Note: the PDK is modified. The flow below ran on IHP SG13G2 with a modified .lib file, in which the cells' delays, pin capacitances and power were randomly rescaled. The results are therefore not those of the original IHP SG13G2. The other PDK files (.lef, .gds, wire RC) are unchanged.

File: src/rtl/regfile_dump_ctrl.sv
// Post-halt register-file dump sequencer: takes the RF read port while the core is halted and
// shows one register at a time on `out`, stepping on each debounced button press.
module regfile_dump_ctrl #(
  parameter int unsigned NUM_REGS        = 16,
  parameter int unsigned DATA_W          = 32,
  parameter int unsigned DEBOUNCE_CYCLES = 4,
  parameter int unsigned AW              = $clog2(NUM_REGS)
) (
  input  logic              clk,
  input  logic              rst,
  input  logic              button,
  input  logic              halt,
  output logic              dbg_grant,
  output logic              rf_rd_en,
  output logic [AW-1:0]     rf_rd_addr,
  input  logic [DATA_W-1:0] rf_rd_data,
  output logic [DATA_W-1:0] out,
  output logic              out_valid,
  output logic [AW-1:0]     cur_idx
);

  localparam int unsigned CW = $clog2(DEBOUNCE_CYCLES + 1);

  typedef enum logic [1:0] {StIdle, StFetch, StCapture, StShow} state_e;

  logic [1:0]    sync_q;
  logic          deb_q;
  logic [CW-1:0] cnt_q;
  logic          press;
  state_e        state_q;
  logic [AW-1:0] idx_q;
  logic [AW-1:0] idx_next;

  // Counter counts consecutive samples where the synchronized level disagrees with the
  // debounced one; the level flips on the DEBOUNCE_CYCLES-th such sample.
  always_ff @(posedge clk or posedge rst) begin
    if (rst) begin
      sync_q <= 2'b00;
      deb_q  <= 1'b0;
      cnt_q  <= '0;
      press  <= 1'b0;
    end else begin
      sync_q <= {sync_q[0], button};
      press  <= 1'b0;
      if (sync_q[1] == deb_q) begin
        cnt_q <= '0;
      end else if (cnt_q == CW'(DEBOUNCE_CYCLES - 1)) begin
        deb_q <= sync_q[1];
        cnt_q <= '0;
        press <= sync_q[1];
      end else begin
        cnt_q <= cnt_q + CW'(1);
      end
    end
  end

  assign idx_next = (idx_q == AW'(NUM_REGS - 1)) ? '0 : idx_q + AW'(1);

  always_ff @(posedge clk or posedge rst) begin
    if (rst) begin
      state_q    <= StIdle;
      idx_q      <= '0;
      dbg_grant  <= 1'b0;
      rf_rd_en   <= 1'b0;
      rf_rd_addr <= '0;
      out        <= '0;
      out_valid  <= 1'b0;
      cur_idx    <= '0;
    end else if (state_q != StIdle && !halt) begin
      // Losing halt wins over a pending press or capture.
      state_q    <= StIdle;
      idx_q      <= '0;
      dbg_grant  <= 1'b0;
      rf_rd_en   <= 1'b0;
      rf_rd_addr <= '0;
      out        <= '0;
      out_valid  <= 1'b0;
      cur_idx    <= '0;
    end else begin
      case (state_q)
        StIdle: begin
          idx_q      <= '0;
          out_valid  <= 1'b0;
          rf_rd_addr <= '0;
          if (halt) begin
            state_q   <= StFetch;
            dbg_grant <= 1'b1;
            rf_rd_en  <= 1'b1;
          end
        end
        StFetch: begin
          rf_rd_en <= 1'b0;
          state_q  <= StCapture;
        end
        StCapture: begin
          out       <= rf_rd_data;
          cur_idx   <= idx_q;
          out_valid <= 1'b1;
          state_q   <= StShow;
        end
        StShow: begin
          if (press) begin
            idx_q      <= idx_next;
            rf_rd_addr <= idx_next;
            rf_rd_en   <= 1'b1;
            out_valid  <= 1'b0;
            state_q    <= StFetch;
          end
        end
        default: state_q <= StIdle;
      endcase
    end
  end

endmodule

File: config.mk
export PLATFORM = ihp-sg13g2
export DESIGN_NAME = regfile_dump_ctrl
export DESIGN_NICKNAME = d
export VERILOG_FILES = /design/src/rtl/regfile_dump_ctrl.sv
export SDC_FILE = /design/constraint.sdc
export NUM_CORES = 1
export LEC_CHECK = 0
export ABC_AREA = 1
export BUFFER_PORTS_ARGS = -buffer_cell sg13g2_buf_2
export CAP_MARGIN = 10
export CORE_MARGIN = 30
export CORE_UTILIZATION = 45
export CTS_CLUSTER_DIAMETER = 120
export DETAILED_ROUTE_END_ITERATION = 8
export GPL_ROUTABILITY_DRIVEN = 0
export GPL_TIMING_DRIVEN = 0
export LIB_FILES = /design/modified/sg13g2_stdcell_typ_1p20V_25C.lib
export PLACE_DENSITY = 0.85
export RECOVER_POWER = 50
export SYNTH_ARGS = -nofsm -noshare
export SYNTH_HDL_FRONTEND = slang
export SYNTH_SLANG_ARGS = --single-unit
File: constraint.sdc
create_clock -name clk -period 5.4 [get_ports clk]
set_clock_uncertainty 0.2 [all_clocks]
set_input_delay 1.35 -clock clk [delete_from_list [all_inputs] [get_ports clk]]
set_output_delay 1.35 -clock clk [all_outputs]
set_load 0.01 [all_outputs]
File: ihp-sg13g2_excerpts/config.mk
# Excerpt of ihp-sg13g2/config.mk
# A value set with ?= is a default, which the design's own settings replace.
export DONT_USE_CELLS += \
sg13g2_lgcp_1 \
sg13g2_sighold \
sg13g2_slgcp_1 \
sg13g2_dfrbp_2
export IO_PLACER_V ?= Metal2
export IO_PLACER_H ?= Metal3
export CORE_MARGIN ?= 17.5
export PLACE_DENSITY ?= 0.65
export MIN_ROUTING_LAYER    ?= Metal2
export MAX_ROUTING_LAYER    ?= Metal5
File: ihp-sg13g2_excerpts/tech.lef
# Excerpt of ihp-sg13g2/lef/sg13g2_tech.lef
LAYER Metal2
  TYPE ROUTING ;
  DIRECTION VERTICAL ;
  PITCH 0.48 ;
  WIDTH 0.20 ;
END Metal2
LAYER Metal3
  TYPE ROUTING ;
  DIRECTION HORIZONTAL ;
  PITCH 0.42 ;
  WIDTH 0.20 ;
END Metal3
LAYER Metal4
  TYPE ROUTING ;
  DIRECTION VERTICAL ;
  PITCH 0.48 ;
  WIDTH 0.20 ;
END Metal4
LAYER Metal5
  TYPE ROUTING ;
  DIRECTION HORIZONTAL ;
  PITCH 0.42 ;
  WIDTH 0.20 ;
END Metal5
# Excerpt of ihp-sg13g2/lef/sg13g2_stdcell.lef
SITE CoreSite
  CLASS CORE ;
  SIZE 0.48 BY 3.78 ;
END CoreSite
File: ihp-sg13g2_excerpts/setRC.tcl
# Excerpt of ihp-sg13g2/setRC.tcl
# kohm/um and pF/um, for estimates until the routed wires are extracted.
set_layer_rc -layer Metal2 -resistance 2.53519E-03 -capacitance 1.69121E-04
set_layer_rc -layer Metal3 -resistance 1.54329E-03 -capacitance 1.82832E-04
set_layer_rc -layer Metal4 -resistance 6.31424E-04 -capacitance 1.66454E-04
set_layer_rc -layer Metal5 -resistance 6.84051E-04 -capacitance 8.57431E-05
set_wire_rc -signal -resistance 2.07259E-03 -capacitance 1.73072E-04
set_wire_rc -clock -resistance 2.48603E-03 -capacitance 1.44812E-04
File: ihp-sg13g2_excerpts/modified/cells.lib
/* modified .lib: these are not the original PDK's values */
/* Excerpt of the modified library that the flow read. Cells: for some kinds of gate, the type with
   the most instances after synthesis of run 1. It also covers part of the worst setup path after
   synthesis of run 1. Some of that path's arcs have their delay table, with only the index points
   near the path's slews and loads. Further tables are examples, with their first few index points
   only. Everything else is left out. */
/* /design/modified/sg13g2_stdcell_typ_1p20V_25C.lib (modified) */
library (sg13g2_stdcell_typ_1p20V_25C) {
  delay_model : table_lookup;
  capacitive_load_unit (1,pf);
  leakage_power_unit : "1pW";
  time_unit : "1ns";
  voltage_unit : "1V";
  nom_voltage : 1.2;
  power_lut_template (POWER_7x7ds1) {
    variable_1 : input_transition_time;
    variable_2 : total_output_net_capacitance;
  }
  lu_table_template (TIMING_DELAY_7x7ds1) {
    variable_1 : input_net_transition;
    variable_2 : total_output_net_capacitance;
  }
  power_lut_template (passive_POWER_7x1ds1) {
    variable_1 : input_transition_time;
  }
  cell (sg13g2_a21oi_1) {
    area : 9.072;
    cell_leakage_power : 128.214;
    pin (Y) {
      direction : "output";
      function : "!((A1*A2)+B1)";
      timing () {
        related_pin : "A1";
        timing_sense : negative_unate;
        timing_type : combinational;
        cell_rise (TIMING_DELAY_7x7ds1) {
          index_1 ("0.0186, 0.0966, 0.174");
          index_2 ("0.001, 0.0234");
          values ( \
            "0.0647361, 0.24661", \
            "0.100254, 0.291404", \
            "0.119697, 0.329064" \
          );
        }
      }
    }
    pin (A1) {
      direction : "input";
      capacitance : 0.00277281;
      rise_capacitance : 0.00274705;
      fall_capacitance : 0.00279857;
    }
    pin (A2) {
      direction : "input";
      capacitance : 0.00280553;
      rise_capacitance : 0.00284815;
      fall_capacitance : 0.00276291;
    }
    pin (B1) {
      direction : "input";
      capacitance : 0.00264803;
      rise_capacitance : 0.0027129;
      fall_capacitance : 0.00258317;
    }
  }
  cell (sg13g2_buf_8) {
    area : 23.5872;
    cell_leakage_power : 1260.7;
    pin (X) {
      direction : "output";
      function : "A";
      timing () {
        related_pin : "A";
        timing_sense : positive_unate;
        timing_type : combinational;
        cell_rise (TIMING_DELAY_7x7ds1) {
          index_1 ("0.174, 0.3294, 0.6408");
          index_2 ("0.001, 0.1872, 0.312");
          values ( \
            "0.147845, 0.24282, 0.29735", \
            "0.192305, 0.292859, 0.346948", \
            "0.253605, 0.366104, 0.419314" \
          );
        }
      }
      internal_power () {
        related_pin : "A";
        rise_power (POWER_7x7ds1) {
          index_1 ("0.0186, 0.0966, 0.174");
          index_2 ("0.001, 0.1872");
          values ( \
            "0.0269414, 0.0300226", \
            "0.0264107, 0.0285428", \
            "0.0267423, 0.0280965" \
          );
        }
      }
    }
    pin (A) {
      direction : "input";
      capacitance : 0.00839446;
      rise_capacitance : 0.00853467;
      fall_capacitance : 0.00825427;
    }
  }
  cell (sg13g2_dfrbpq_1) {
    area : 48.9888;
    cell_leakage_power : 576.883;
    pin (Q) {
      direction : "output";
      function : "IQ";
      timing () {
        related_pin : "CLK";
        timing_sense : non_unate;
        timing_type : rising_edge;
        cell_rise (TIMING_DELAY_7x7ds1) {
          index_1 ("0.0186, 0.0966, 0.174");
          index_2 ("0.001, 0.0234");
          values ( \
            "0.165691, 0.234849", \
            "0.205516, 0.275284", \
            "0.232725, 0.302365" \
          );
        }
      }
    }
    pin (CLK) {
      direction : "input";
      capacitance : 0.00321283;
      rise_capacitance : 0.00344445;
      fall_capacitance : 0.00294261;
      internal_power () {
        rise_power (passive_POWER_7x1ds1) {
          index_1 ("0.0186, 0.0966, 0.174");
          values ( \
            "0.0119305, 0.0115133, 0.0115419" \
          );
        }
      }
    }
    pin (D) {
      direction : "input";
      capacitance : 0.00164676;
      rise_capacitance : 0.00163505;
      fall_capacitance : 0.00165848;
    }
    pin (RESET_B) {
      direction : "input";
      capacitance : 0.00590053;
      rise_capacitance : 0.00591204;
      fall_capacitance : 0.00589092;
    }
    ff (IQ,IQN) {
      clear : "RESET_B'";
      clocked_on : "CLK";
      next_state : "D";
    }
  }
  cell (sg13g2_inv_1) {
    area : 5.4432;
    cell_leakage_power : 76.2339;
    pin (Y) {
      direction : "output";
      function : "!(A)";
    }
    pin (A) {
      direction : "input";
      capacitance : 0.00332624;
      rise_capacitance : 0.00338627;
      fall_capacitance : 0.00326622;
    }
  }
  cell (sg13g2_inv_4) {
    area : 10.8864;
    pin (Y) {
      direction : "output";
      function : "!(A)";
      timing () {
        related_pin : "A";
        timing_sense : negative_unate;
        timing_type : combinational;
        cell_fall (TIMING_DELAY_7x7ds1) {
          index_1 ("0.0186, 0.0966");
          index_2 ("0.001, 0.0936");
          values ( \
            "0.0154514, 0.0685086", \
            "0.0303813, 0.111793" \
          );
        }
      }
    }
    pin (A) {
      direction : "input";
      capacitance : 0.0130165;
      rise_capacitance : 0.0132499;
      fall_capacitance : 0.012783;
    }
  }
  cell (sg13g2_nand2_1) {
    area : 7.2576;
    cell_leakage_power : 97.4947;
    pin (Y) {
      direction : "output";
      function : "!(A*B)";
      internal_power () {
        related_pin : "B";
        rise_power (POWER_7x7ds1) {
          index_1 ("0.0186, 0.0966, 0.174");
          index_2 ("0.001, 0.0234");
          values ( \
            "0.0013427, 0.00144426", \
            "0.0012377, 0.00135056", \
            "0.00131778, 0.00130811" \
          );
        }
      }
    }
    pin (A) {
      direction : "input";
      capacitance : 0.00236646;
      rise_capacitance : 0.00240066;
      fall_capacitance : 0.00233226;
    }
    pin (B) {
      direction : "input";
      capacitance : 0.00244206;
      rise_capacitance : 0.00253874;
      fall_capacitance : 0.00234536;
    }
  }
  cell (sg13g2_nand2_2) {
    area : 10.8864;
    pin (Y) {
      direction : "output";
      function : "!(A*B)";
      timing () {
        related_pin : "A";
        timing_sense : negative_unate;
        timing_type : combinational;
        cell_fall (TIMING_DELAY_7x7ds1) {
          index_1 ("0.0186, 0.0966, 0.174");
          index_2 ("0.001, 0.0468");
          values ( \
            "0.0255383, 0.118208", \
            "0.0447711, 0.156294", \
            "0.0556226, 0.189376" \
          );
        }
      }
      timing () {
        related_pin : "B";
        timing_sense : negative_unate;
        timing_type : combinational;
        cell_rise (TIMING_DELAY_7x7ds1) {
          index_1 ("0.0186, 0.0966");
          index_2 ("0.001, 0.0468");
          values ( \
            "0.0226437, 0.0830987", \
            "0.0448709, 0.122824" \
          );
        }
      }
    }
    pin (A) {
      direction : "input";
      capacitance : 0.00458513;
      rise_capacitance : 0.00466106;
      fall_capacitance : 0.0045092;
    }
    pin (B) {
      direction : "input";
      capacitance : 0.00468477;
      rise_capacitance : 0.00488089;
      fall_capacitance : 0.00448864;
    }
  }
  cell (sg13g2_nor2_1) {
    area : 7.2576;
    cell_leakage_power : 74.6312;
    pin (Y) {
      direction : "output";
      function : "!(A+B)";
    }
    pin (A) {
      direction : "input";
      capacitance : 0.00249336;
      rise_capacitance : 0.00246999;
      fall_capacitance : 0.00251673;
    }
    pin (B) {
      direction : "input";
      capacitance : 0.00239363;
      rise_capacitance : 0.00245407;
      fall_capacitance : 0.00233318;
    }
  }
  cell (sg13g2_nor3_2) {
    area : 16.3296;
    pin (Y) {
      direction : "output";
      function : "!(A+B+C)";
      timing () {
        related_pin : "C";
        timing_sense : negative_unate;
        timing_type : combinational;
        cell_rise (TIMING_DELAY_7x7ds1) {
          index_1 ("0.0186, 0.0966");
          index_2 ("0.001, 0.0468");
          values ( \
            "0.0458349, 0.250991", \
            "0.0688321, 0.280011" \
          );
        }
      }
    }
    pin (A) {
      direction : "input";
      capacitance : 0.00472295;
      rise_capacitance : 0.00466901;
      fall_capacitance : 0.00477689;
    }
    pin (B) {
      direction : "input";
      capacitance : 0.00471648;
      rise_capacitance : 0.00471512;
      fall_capacitance : 0.00471782;
    }
    pin (C) {
      direction : "input";
      capacitance : 0.00456892;
      rise_capacitance : 0.00470938;
      fall_capacitance : 0.00442844;
    }
  }
  cell (sg13g2_o21ai_1) {
    area : 9.072;
    cell_leakage_power : 125.374;
    pin (Y) {
      direction : "output";
      function : "!((A1+A2)*B1)";
      timing () {
        related_pin : "A1";
        timing_sense : negative_unate;
        timing_type : combinational;
        cell_rise (TIMING_DELAY_7x7ds1) {
          index_1 ("0.0186, 0.0966");
          index_2 ("0.001, 0.0234, 0.039");
          values ( \
            "0.101599, 0.339913, 0.503096", \
            "0.144929, 0.389169, 0.552781" \
          );
        }
      }
    }
    pin (A1) {
      direction : "input";
      capacitance : 0.00273096;
      rise_capacitance : 0.00280599;
      fall_capacitance : 0.00265593;
    }
    pin (A2) {
      direction : "input";
      capacitance : 0.00270589;
      rise_capacitance : 0.00285731;
      fall_capacitance : 0.00255446;
    }
    pin (B1) {
      direction : "input";
      capacitance : 0.0025998;
      rise_capacitance : 0.00267269;
      fall_capacitance : 0.00252691;
    }
  }
  cell (sg13g2_xnor2_1) {
    area : 14.5152;
    cell_leakage_power : 231.773;
    pin (Y) {
      direction : "output";
      function : "!(A^B)";
      timing () {
        related_pin : "A";
        timing_sense : non_unate;
        timing_type : combinational;
        cell_rise (TIMING_DELAY_7x7ds1) {
          index_1 ("0.0186, 0.0966, 0.174");
          index_2 ("0.001, 0.0234, 0.039");
          values ( \
            "0.0587478, 0.201328, 0.298455", \
            "0.0884928, 0.23607, 0.333589", \
            "0.106971, 0.266076, 0.364438" \
          );
        }
      }
    }
    pin (A) {
      direction : "input";
      capacitance : 0.00522826;
      rise_capacitance : 0.00525913;
      fall_capacitance : 0.0051974;
    }
    pin (B) {
      direction : "input";
      capacitance : 0.00473213;
      rise_capacitance : 0.00475194;
      fall_capacitance : 0.00471232;
    }
  }
}
# results with the modified .lib
* Use of the excerpt's cells after synthesis of run 1
** Instances and area
- nand2_1 :: number 69, area of all instances 500.8 um^2
- nand2_2 :: number 58, area of all instances 631.4 um^2
- dfrbpq_1 :: number 52, area of all instances 2547.4 um^2
- inv_1 :: number 10, area of all instances 54.4 um^2
- nor2_1 :: number 9, area of all instances 65.3 um^2
- buf_8 :: number 3, area of all instances 70.8 um^2
- xnor2_1 :: number 2, area of all instances 29.0 um^2
- inv_4 :: number 2, area of all instances 21.8 um^2
- a21oi_1 :: number 2, area of all instances 18.1 um^2
- nor3_2 :: number 1, area of all instances 16.3 um^2
- o21ai_1 :: number 1, area of all instances 9.1 um^2
- other types (8) :: number 22, area of all instances 212.3 um^2
- total :: number 231, area of all instances 4176.7 um^2

* Worst setup path after synthesis of run 1, arc by arc
OpenSTA, ideal clock, no wires.
** Start of the path
- Kind :: in2reg
- Arrival at the input port :: 1.3500 ns
** Arcs
- inv_4 :: pins A -> Y, transitions rise -> fall, input slew 0.0000 ns, fanout 4, load capacitance 0.0120 pF, cell delay 0.0174 ns
- nor3_2 :: pins C -> Y, transitions fall -> rise, input slew 0.0119 ns, fanout 10, load capacitance 0.0424 pF, cell delay 0.2289 ns
- buf_8 :: pins A -> X, transitions rise -> rise, input slew 0.2922 ns, fanout 10, load capacitance 0.0466 pF, cell delay 0.2060 ns
- nand2_2 :: pins A -> Y, transitions rise -> fall, input slew 0.0597 ns, fanout 1, load capacitance 0.0045 pF, cell delay 0.0435 ns
- nand2_2 :: pins B -> Y, transitions fall -> rise, input slew 0.0318 ns, fanout 1, load capacitance 0.0016 pF, cell delay 0.0273 ns
** End of the path
- Data arrival time :: 1.8730 ns
- Data required time :: 5.0782 ns
- Setup slack :: 3.2051 ns

# results with the modified .lib
==> results of run 1 <==
power by group through the flow:
| stage | logic, W | registers (W) | clock network (W) |
|---|---|---|---|
| 2_1_floorplan | 0.0000360 | 0.000637 | 0 |
| 3_5_place_dp | 0.0000821 | 0.000634 | 0 |
| 4_1_cts | 0.0000822 | 0.000624 | 0.000139 |
| 5_1_grt | 0.0000884 | 0.000626 | 0.000153 |
| 3_3_place_gp | 0.0000745 | 0.000634 | 0 |
| 6_report | 0.0000771 | 0.000624 | 0.000134 |
kinds of logic after synthesis:
group / after synthesis / share of synthesized area [%]
simple gates: 154 / 32.80
flops: 52 / 60.99
xor+xnor: 3 / 1.043
buf+inv: 19 / 4.518
compound gates: 3 / 0.6516
layout make-up:
cell class | instances | share of cell area (%)
clock buffer | 9 | 2.550
inverter | 12 | 1.382
clock inverter | 4 | 0.4251
buffer | 7 | 2.196
sequential | 52 | 49.73
timing repair buffer | 96 | 15.73
multi-input combinational | 160 | 27.98
final timing paths:
check / startpoint / to / slack [ns] / cells after the start
max: halt / out[4]$_DFFE_PP0P_ / 2.64 / 8
min: sync_q[0]$_DFF_PP0_ / sync_q[1]$_DFF_PP0_ / 0.01 / 0
max reg2reg: state_q[1]$_DFFE_PP0P_ / out[4]$_DFFE_PP0P_ / 3.55 / 8
min reg2reg: sync_q[0]$_DFF_PP0_ / sync_q[1]$_DFF_PP0_ / 0.01 / 0
max in group asynchronous: rst / out[24]$_DFFE_PP0P_ / 3.09 / 5
min in group asynchronous: rst / out[14]$_DFFE_PP0P_ / 1.48 / 4
metal layers:
layer	wire length, um	track usage [%]
Metal5	0	0
Metal2	4646	12.29
Metal4	82	0
Metal3	4381	8.872
Yosys cell counts, types with 2 or more instances:
master	instances
nand2_2	58
nand2_1	69
buf_8	3
nand3_1	7
xnor2_1	2
inv_4	2
nor2_1	9
nor2b_1	3
dfrbpq_1	52
nor3_1	3
inv_1	10
buf_2	3
a21oi_1	2
nand2b_1	3
critical path: stages:
cell and delay [ns]:
buf_1 0.16, inv_1 0.12, nor3_1 0.19, buf_1 0.33, buf_8 0.19, buf_1 0.27, nand2_2 0.09, nand2_2 0.04
registers in the layout, summed over array words and instances, names as in the netlist:
register and cells:
cur_idx 4, out_valid 1, state_q 2, rf_rd_en 1, idx_q 4, out 32, sync_q 2, cnt_q 3
deb_q 1, dbg_grant 1, press 1
through the flow:
step / area, um^2 / power (W) / setup slack [ns] / cells
3_3_place_gp: 4884 / 0.0007086 / 2.214 / 309
6_report: 5122 / 0.0008351 / 2.644 / 340
5_1_grt: 5122 / 0.0008669 / 2.552 / 340
3_5_place_dp: 5015 / 0.0007164 / 2.516 / 327
2_1_floorplan: 4177 / 0.0006731 / 2.614 / 231
4_1_cts: 5167 / 0.0008453 / 2.836 / 340
==> impl_metrics.json, run 1 <==
{
  "grt_pass1_wl_um": 13700,
  "fmax_ghz": 0.3628,
  "drt_wl_total_um": 9110,
  "slew_violations": 0,
  "dr.pass1.iters": 3,
  "rsz0062_at_grt": "no",
  "synth_area_mm2": 0.004177,
  "antenna_found_initial": 0,
  "die_w_um": 156.3,
  "drv_fanout": 0,
  "num_rows": 25,
  "regArea_mm2": 0.002547,
  "tightest_slew_ns": 0.3446,
  "cts_resized": 0,
  "syn_inst": 231,
  "die_area_mm2": 0.02444,
  "start_kind": "input pin",
  "synth_area_leaders": "dfrbpq_1 61%, nand2_2 15%, nand2_1 12%",
  "num_vias": 1769,
  "clockBufferDepth": 2,
  "p_int_w": 0.0006855,
  "cp.required_ns": 5.38,
  "grt_max_degree": 9,
  "root_buffer": "buf_4",
  "fillCellCount": 516,
  "fin_tns_setup_ns": 0,
  "setup_viol": 0,
  "n_antenna_cell": 0,
  "die_h_um": 156.3,
  "viasPerCell": 5.203,
  "leakage_nw": 375.3,
  "grt_overflow_total": 0,
  "cts_sinks": 52,
  "area_growth_pct": 22.63,
  "whs_ns": 0.01462,
  "multi_input_area_mm2": 0.001433,
  "synth.top_cell.area_share_pct": 60.99,
  "nets": 374,
  "p_seq_share_pct": 74.7,
  "initial_core_util_pct": 46.04,
  "critPathKind": "input pin to flip-flop",
  "critPathCaptureType": "flip-flop",
  "comb_power_share_pct": 9.2,
  "mostFrequentLayoutCell": "nand2_1",
  "p_clk_share_pct": 16.0,
  "post_route_cells_drive_above_1_share_pct": 39.41,
  "nWellTaps": 0,
  "synth_top_cell_by_area": "dfrbpq_1",
  "numCtsBuffers": 9,
  "h-tree-depth": 3,
  "io_buffer_count": 78,
  "yosysSeqAreaShare_pct": 60.99,
  "cts_hold_buf": 0,
  "slew_headroom_pct": 86.26,
  "irDropWorstVdd_uv": 1841,
  "power_density_mw_per_mm2": 163.0,
  "hold_class": "flip-flop to flip-flop",
  "drc": 0,
  "final_cell_mix": "69 x nand2_1, 63 x buf_2, 58 x nand2_2, 52 x dfrbpq_1, 36 x buf_1",
  "period_share_pct": 51.04,
  "switchingPower_w": 0.0001492,
  "hold_viol": 0,
  "core_mm2": 0.009072,
  "final_core_util_pct": 56.46,
  "synth_nets": 267,
  "ant_nets": 0,
  "period_minus_slack_ns": 2.756,
  "clk_latency_ns": 0.30,
  "critical_path_peak_fanout": 8,
  "swShare_pct": 17.87,
  "outcome": "finished clean",
  "maxCapViolCount": 0,
  "yosys_warnings": 1,
  "cp.arrival_ns": 2.73,
  "synth_cell_types": 19,
  "syn_area_per_cell_um2": 18.08,
  "cts_setup_buffers": 0,
  "pin_count": 79,
  "ys.flop_type": "dfrbpq_1",
  "drtIter0Drc": 113,
  "clk_pin_slew_ns": 0.06,
  "dp_hpwl_um": 7631,
  "wl_per_cell_um": 26.79,
  "groute.usage.overall_pct": 5.202,
  "ys_seq_elements": 52,
  "grt_pass1_vias": 1943,
  "cts_tree": "done"
}
Note: power is estimated with default switching activity, not from simulation.
==> inputs of run 2 (changes only) <==
--- a/config.mk
+++ b/config.mk
@@ -15,7 +15,7 @@
 export GPL_ROUTABILITY_DRIVEN = 0
 export GPL_TIMING_DRIVEN = 0
 export LIB_FILES = /design/modified/sg13g2_stdcell_typ_1p20V_25C.lib
-export PLACE_DENSITY = 0.85
+export PLACE_DENSITY = 0.87
 export RECOVER_POWER = 50
 export SYNTH_ARGS = -nofsm -noshare
 export SYNTH_HDL_FRONTEND = slang
==> constraint.sdc (replaced) <==
create_clock -name clk -period 2.3 [get_ports clk]
set_clock_uncertainty 0.2 [all_clocks]
set_input_delay 0.575 -clock clk [delete_from_list [all_inputs] [get_ports clk]]
set_output_delay 0.575 -clock clk [all_outputs]
set_load 0.01 [all_outputs]
# results with the modified .lib
==> impl_metrics.json, run 2 (synthesis results as in run 1) <==
{
  "outcome": "finished clean",
  "cts_hold_buf": 0,
  "layout_setup_ws_ns": 0.4102,
  "start_kind": "input pin",
  "die_area_mm2": 0.02444,
  "mostFrequentLayoutCell": "buf_2",
  "power_density_mw_per_mm2": 380.3,
  "wl_metal2_um": 4563,
  "cts_setup_buffers": 0,
  "timing.rr.start": "state_q[1]$_DFFE_PP0P_",
  "critPathKind": "input pin to flip-flop",
  "pre_cts_ws_ns": 0.2346,
  "grt_max_degree": 9,
  "fmax_ghz": 0.5292,
  "slew_headroom_pct": 86.27,
  "slew_violations": 0,
  "clk_pin_slew_ns": 0.06,
  "groute.usage.overall_pct": 4.960,
  "grt_pass1_vias": 1881,
  "post_route_cells_drive_above_1_share_pct": 44.41,
  "drtIter0Drc": 91,
  "die_w_um": 156.3,
  "die_h_um": 156.3,
  "rsz0062_at_grt": "no",
  "root_buffer": "buf_4",
  "placedCellCount": 327,
  "cts_resized": 0,
  "area_growth_pct": 23.37,
  "largest_register_ffs": 32,
  "fin_tns_setup_ns": 0,
  "period_minus_slack_ns": 1.890,
  "hold_class": "flip-flop to flip-flop",
  "h-tree-depth": 3,
  "irDropWorstVdd_uv": 4080,
  "numCtsBuffers": 9,
  "cp.required_ns": 2.29,
  "hp-start": "sync_q[0]$_DFF_PP0_",
  "fin_total_pwr_w": 0.001960,
  "grt_overflow_total": 0,
  "drc": 0,
  "grt_pass1_wl_um": 13000,
  "num_rows": 25,
  "final_cells": 340,
  "io_buffer_count": 78,
  "leakage_nw": 376.9,
  "pin_count": 79,
  "tightest_slew_ns": 0.3444,
  "nWellTaps": 0,
  "nets": 374,
  "dr.pass1.iters": 4,
  "cts_tree": "done",
  "antenna_found_initial": 0,
  "final_cell_mix": "80 x buf_2, 69 x nand2_1, 58 x nand2_2, 52 x dfrbpq_1, 19 x buf_1",
  "clk_latency_ns": 0.30,
  "metal4_length_um": 63,
  "drt_wl_total_um": 8663,
  "num_vias": 1714,
  "whs_ns": 0.01729,
  "metal3_wirelength_um": 4037,
  "initial_core_util_pct": 46.04,
  "maxCapViolCount": 0,
  "hold_viol": 0,
  "period_share_pct": 82.17,
  "n_antenna_cell": 0,
  "regMostFlops": "out",
  "reg2reg_to": "out[2]$_DFFE_PP0P_",
  "drv_fanout": 0,
  "cp.arrival_ns": 1.88,
  "core_mm2": 0.009072,
  "wl_per_cell_um": 25.48,
  "critical_path_peak_fanout": 8,
  "startpoint": "halt",
  "min_to": "sync_q[1]$_DFF_PP0_",
  "ff2ff_path_depth": 8,
  "cts_sinks": 52,
  "dp_hpwl_um": 7190,
  "ff2ff_setup_slack_ns": 0.50,
  "clockBufferDepth": 2,
  "largestRegisters": "out: 32 flops, cur_idx: 4 flops, idx_q: 4 flops",
  "hold-path-cell-count": 0,
  "viasPerCell": 5.041,
  "ant_nets": 0,
  "setup_viol": 0,
  "critPathCaptureType": "flip-flop"
}
-- run 2: how the worst max path moves through the flow --
stage / endpoint / slack, ns / cells after the start
2_1_floorplan: cnt_q[0]$_DFF_PP0_ / 0.29 / 1
6_report: out[7]$_DFFE_PP0P_ / 0.41 / 8
5_1_grt: out[2]$_DFFE_PP0P_ / 0.26 / 8
3_5_place_dp: out[0]$_DFFE_PP0P_ / 0.23 / 8
3_3_place_gp: rf_rd_en$_DFFE_PP0P_ / -0.11 / 2
4_1_cts: out[0]$_DFFE_PP0P_ / 0.55 / 8
-- run 2: power by group --
part | total, W | internal [W] | switching (W)
Sequential | 0.00146 | 0.00143 | 0.0000338
Combinational | 0.000181 | 0.0000721 | 0.000109
Clock | 0.000315 | 0.000110 | 0.000204
Total | 0.00196 | 0.00161 | 0.000347
-- run 2: per-layer routing --
layer,GRT usage [%],vias up,part of all wire [%]
Metal4,0,0,0.73
Metal3,8.207,10,47
Metal5,0,-,0
Metal2,12.05,735,53
Metal1,-,969,-
-- run 2: worst max-delay path, stage by stage --
cell and delay, ns:
buf_1 0.15, inv_1 0.10, nor3_1 0.17, buf_1 0.32, buf_8 0.19, buf_1 0.26, nand2_2 0.08, nand2_2 0.04
-- run 2: through the flow --
stage | util (%) | instance area (um^2)
after floorplan | - | 4177
after global routing | 56.80 | 5153
final | 56.80 | 5153
after detailed placement | 55.28 | 5015
after global placement | 53.84 | 4884
after CTS | 56.96 | 5167
-- run 2: area by class of cell --
class,instances,area (um^2)
Fill cell,508,3919
Sequential cell,52,2547
Multi-Input combinational cell,160,1433
Timing Repair Buffer,96,836.4
Clock buffer,9,130.6
Buffer,7,112.5
Inverter,12,70.76
Clock inverter,4,21.77
==> inputs of run 3 (changes only) <==
--- a/config.mk
+++ b/config.mk
@@ -15,7 +15,7 @@
 export GPL_ROUTABILITY_DRIVEN = 0
 export GPL_TIMING_DRIVEN = 0
 export LIB_FILES = /design/modified/sg13g2_stdcell_typ_1p20V_25C.lib
-export PLACE_DENSITY = 0.87
+export PLACE_DENSITY = 0.85
 export RECOVER_POWER = 50
 export SYNTH_ARGS = -nofsm -noshare
 export SYNTH_HDL_FRONTEND = slang
==> constraint.sdc (replaced) <==
create_clock -name clk -period 1.77 [get_ports clk]
set_clock_uncertainty 0.2 [all_clocks]
set_input_delay 0.4425 -clock clk [delete_from_list [all_inputs] [get_ports clk]]
set_output_delay 0.4425 -clock clk [all_outputs]
set_load 0.01 [all_outputs]
# results with the modified .lib
==> impl_metrics.json, run 3 (synthesis results as in run 1) <==
{
  "critPathKind": "flip-flop to flip-flop",
  "critPathCaptureType": "flip-flop",
  "drtIter0Drc": 98,
  "n_antenna_cell": 0,
  "crit_top_cell": "buf_1",
  "grt_overflow_total": 0,
  "power_density_mw_per_mm2": 498.7,
  "cts_tree": "done",
  "dr.pass1.iters": 4,
  "cp.arrival_ns": 1.61,
  "cts_resized": 0,
  "regArea_mm2": 0.002547,
  "critical_path_peak_fanout": 8,
  "core_mm2": 0.009072,
  "tightest_slew_ns": 0.3353,
  "period_share_pct": 91.89,
  "largestRegisters": "out: 32 flops, cur_idx: 4 flops, idx_q: 4 flops",
  "viasPerCell": 5.083,
  "period_minus_slack_ns": 1.627,
  "ant_nets": 0,
  "clk_pin_slew_ns": 0.06,
  "grt_max_degree": 9,
  "cts_hold_buf": 0,
  "critPathMaxStageDelay_ns": 0.27,
  "grt_pass1_wl_um": 13690,
  "setup_viol": 0,
  "fmax_ghz": 0.6148,
  "clk_latency_ns": 0.31,
  "whs_ns": 0.01388,
  "mostFrequentLayoutCell": "nand2_1",
  "grt_pass1_vias": 1956,
  "fillCellCount": 523,
  "groute.usage.overall_pct": 5.194,
  "maxCapViolCount": 0,
  "drc": 0,
  "nWellTaps": 0,
  "drv_fanout": 0,
  "antenna_found_initial": 0,
  "wl_per_cell_um": 26.54,
  "final_cell_mix": "69 x nand2_1, 58 x nand2_2, 52 x dfrbpq_1, 50 x buf_2, 48 x buf_1",
  "io_buffer_count": 78,
  "h-tree-depth": 3,
  "die_h_um": 156.3,
  "startpoint": "state_q[1]$_DFFE_PP0P_",
  "hold_viol": 0,
  "die_area_mm2": 0.02444,
  "cts_setup_buffers": 0,
  "leakage_nw": 373.1,
  "drt_wl_total_um": 8998,
  "timing.rr.start": "state_q[1]$_DFFE_PP0P_",
  "final_core_util_pct": 56.28,
  "initial_core_util_pct": 46.04,
  "regMostFlops": "out",
  "placedCellCount": 326,
  "area_growth_pct": 22.24,
  "hold_class": "flip-flop to flip-flop",
  "slew_headroom_pct": 86.63,
  "post_route_cells_drive_above_1_share_pct": 36.87,
  "critical-path-slowest-cell": "dfrbpq_1",
  "dp_hpwl_um": 7461,
  "final_cells": 339,
  "slew_violations": 0,
  "rsz0062_at_grt": "no",
  "cp.required_ns": 1.76,
  "num_rows": 25,
  "pin_count": 79,
  "nets": 373,
  "hp-start": "sync_q[0]$_DFF_PP0_",
  "multi_input_area_mm2": 0.001441,
  "cts_sinks": 52,
  "outcome": "finished clean",
  "largest_register_ffs": 32,
  "clockBufferDepth": 2,
  "irDropWorstVdd_uv": 6858,
  "num_vias": 1723,
  "die_w_um": 156.3,
  "numCtsBuffers": 9,
  "root_buffer": "buf_4",
  "crit_chain": "nor2_1 > nand2b_1 > buf_4 > buf_1 > buf_2 > buf_1 > nand2_1 > nand2_2",
  "start_kind": "flip-flop"
}
-- run 3: worst paths after layout --
| path | end | slack, ns | cells after the start |
|---|---|---|---|
| max in group asynchronous | cur_idx[2]$_DFFE_PP0P_ | 0.18 | 6 |
| min in group asynchronous | rf_rd_en$_DFFE_PP0P_ | 0.56 | 4 |
| setup / recovery | out[16]$_DFFE_PP0P_ | 0.14 | 8 |
| setup reg to reg | out[16]$_DFFE_PP0P_ | 0.14 | 8 |
| hold / removal | sync_q[1]$_DFF_PP0_ | 0.01 | 0 |
| hold reg to reg | sync_q[1]$_DFF_PP0_ | 0.01 | 0 |
-- run 3: routing by layer --
layer	vias up	track usage, %	wire length (um)	part of all wire [%]
Metal1	964	-	-	-
Metal5	-	0	0	0
Metal2	749	12.29	4668	52
Metal3	10	8.844	4292	48
Metal4	0	0	38	0.42
-- run 3: layout make-up --
class                           instances  share of cell area (%)
Sequential cell                        52                   49.89
Multi-Input combinational cell        160                   28.22
Clock inverter                          4                  0.4264
Buffer                                  7                   2.203
Clock buffer                            9                   2.559
Inverter                               12                   1.528
Timing Repair Buffer                   95                   15.17
-- run 3: critical path: cells and delay by family (launching register included) --
family        cells  cell delay [ns]
buf+inv           4             0.68
flops             1             0.27
simple gates      4             0.36
-- run 3: where the power goes --
part           switching, W  total, W  internal, W
Clock              0.000268  0.000412     0.000144
Combinational      0.000144  0.000231    0.0000868
Sequential        0.0000446   0.00190      0.00186
Total              0.000457   0.00255      0.00209
-- run 3: per-stage QoR --
stage	cell area, um^2	TNS (ns)	worst slack, ns	power, W
3_3_place_gp	4886	0	0.1246	0.002159
6_report	5106	0	0.1435	0.002546
2_1_floorplan	4179	0	0.4088	0.002051
5_1_grt	5106	0	0.004180	0.002647
4_1_cts	5162	0	0.01743	0.002586
3_5_place_dp	5010	-7.579	-0.3013	0.002183
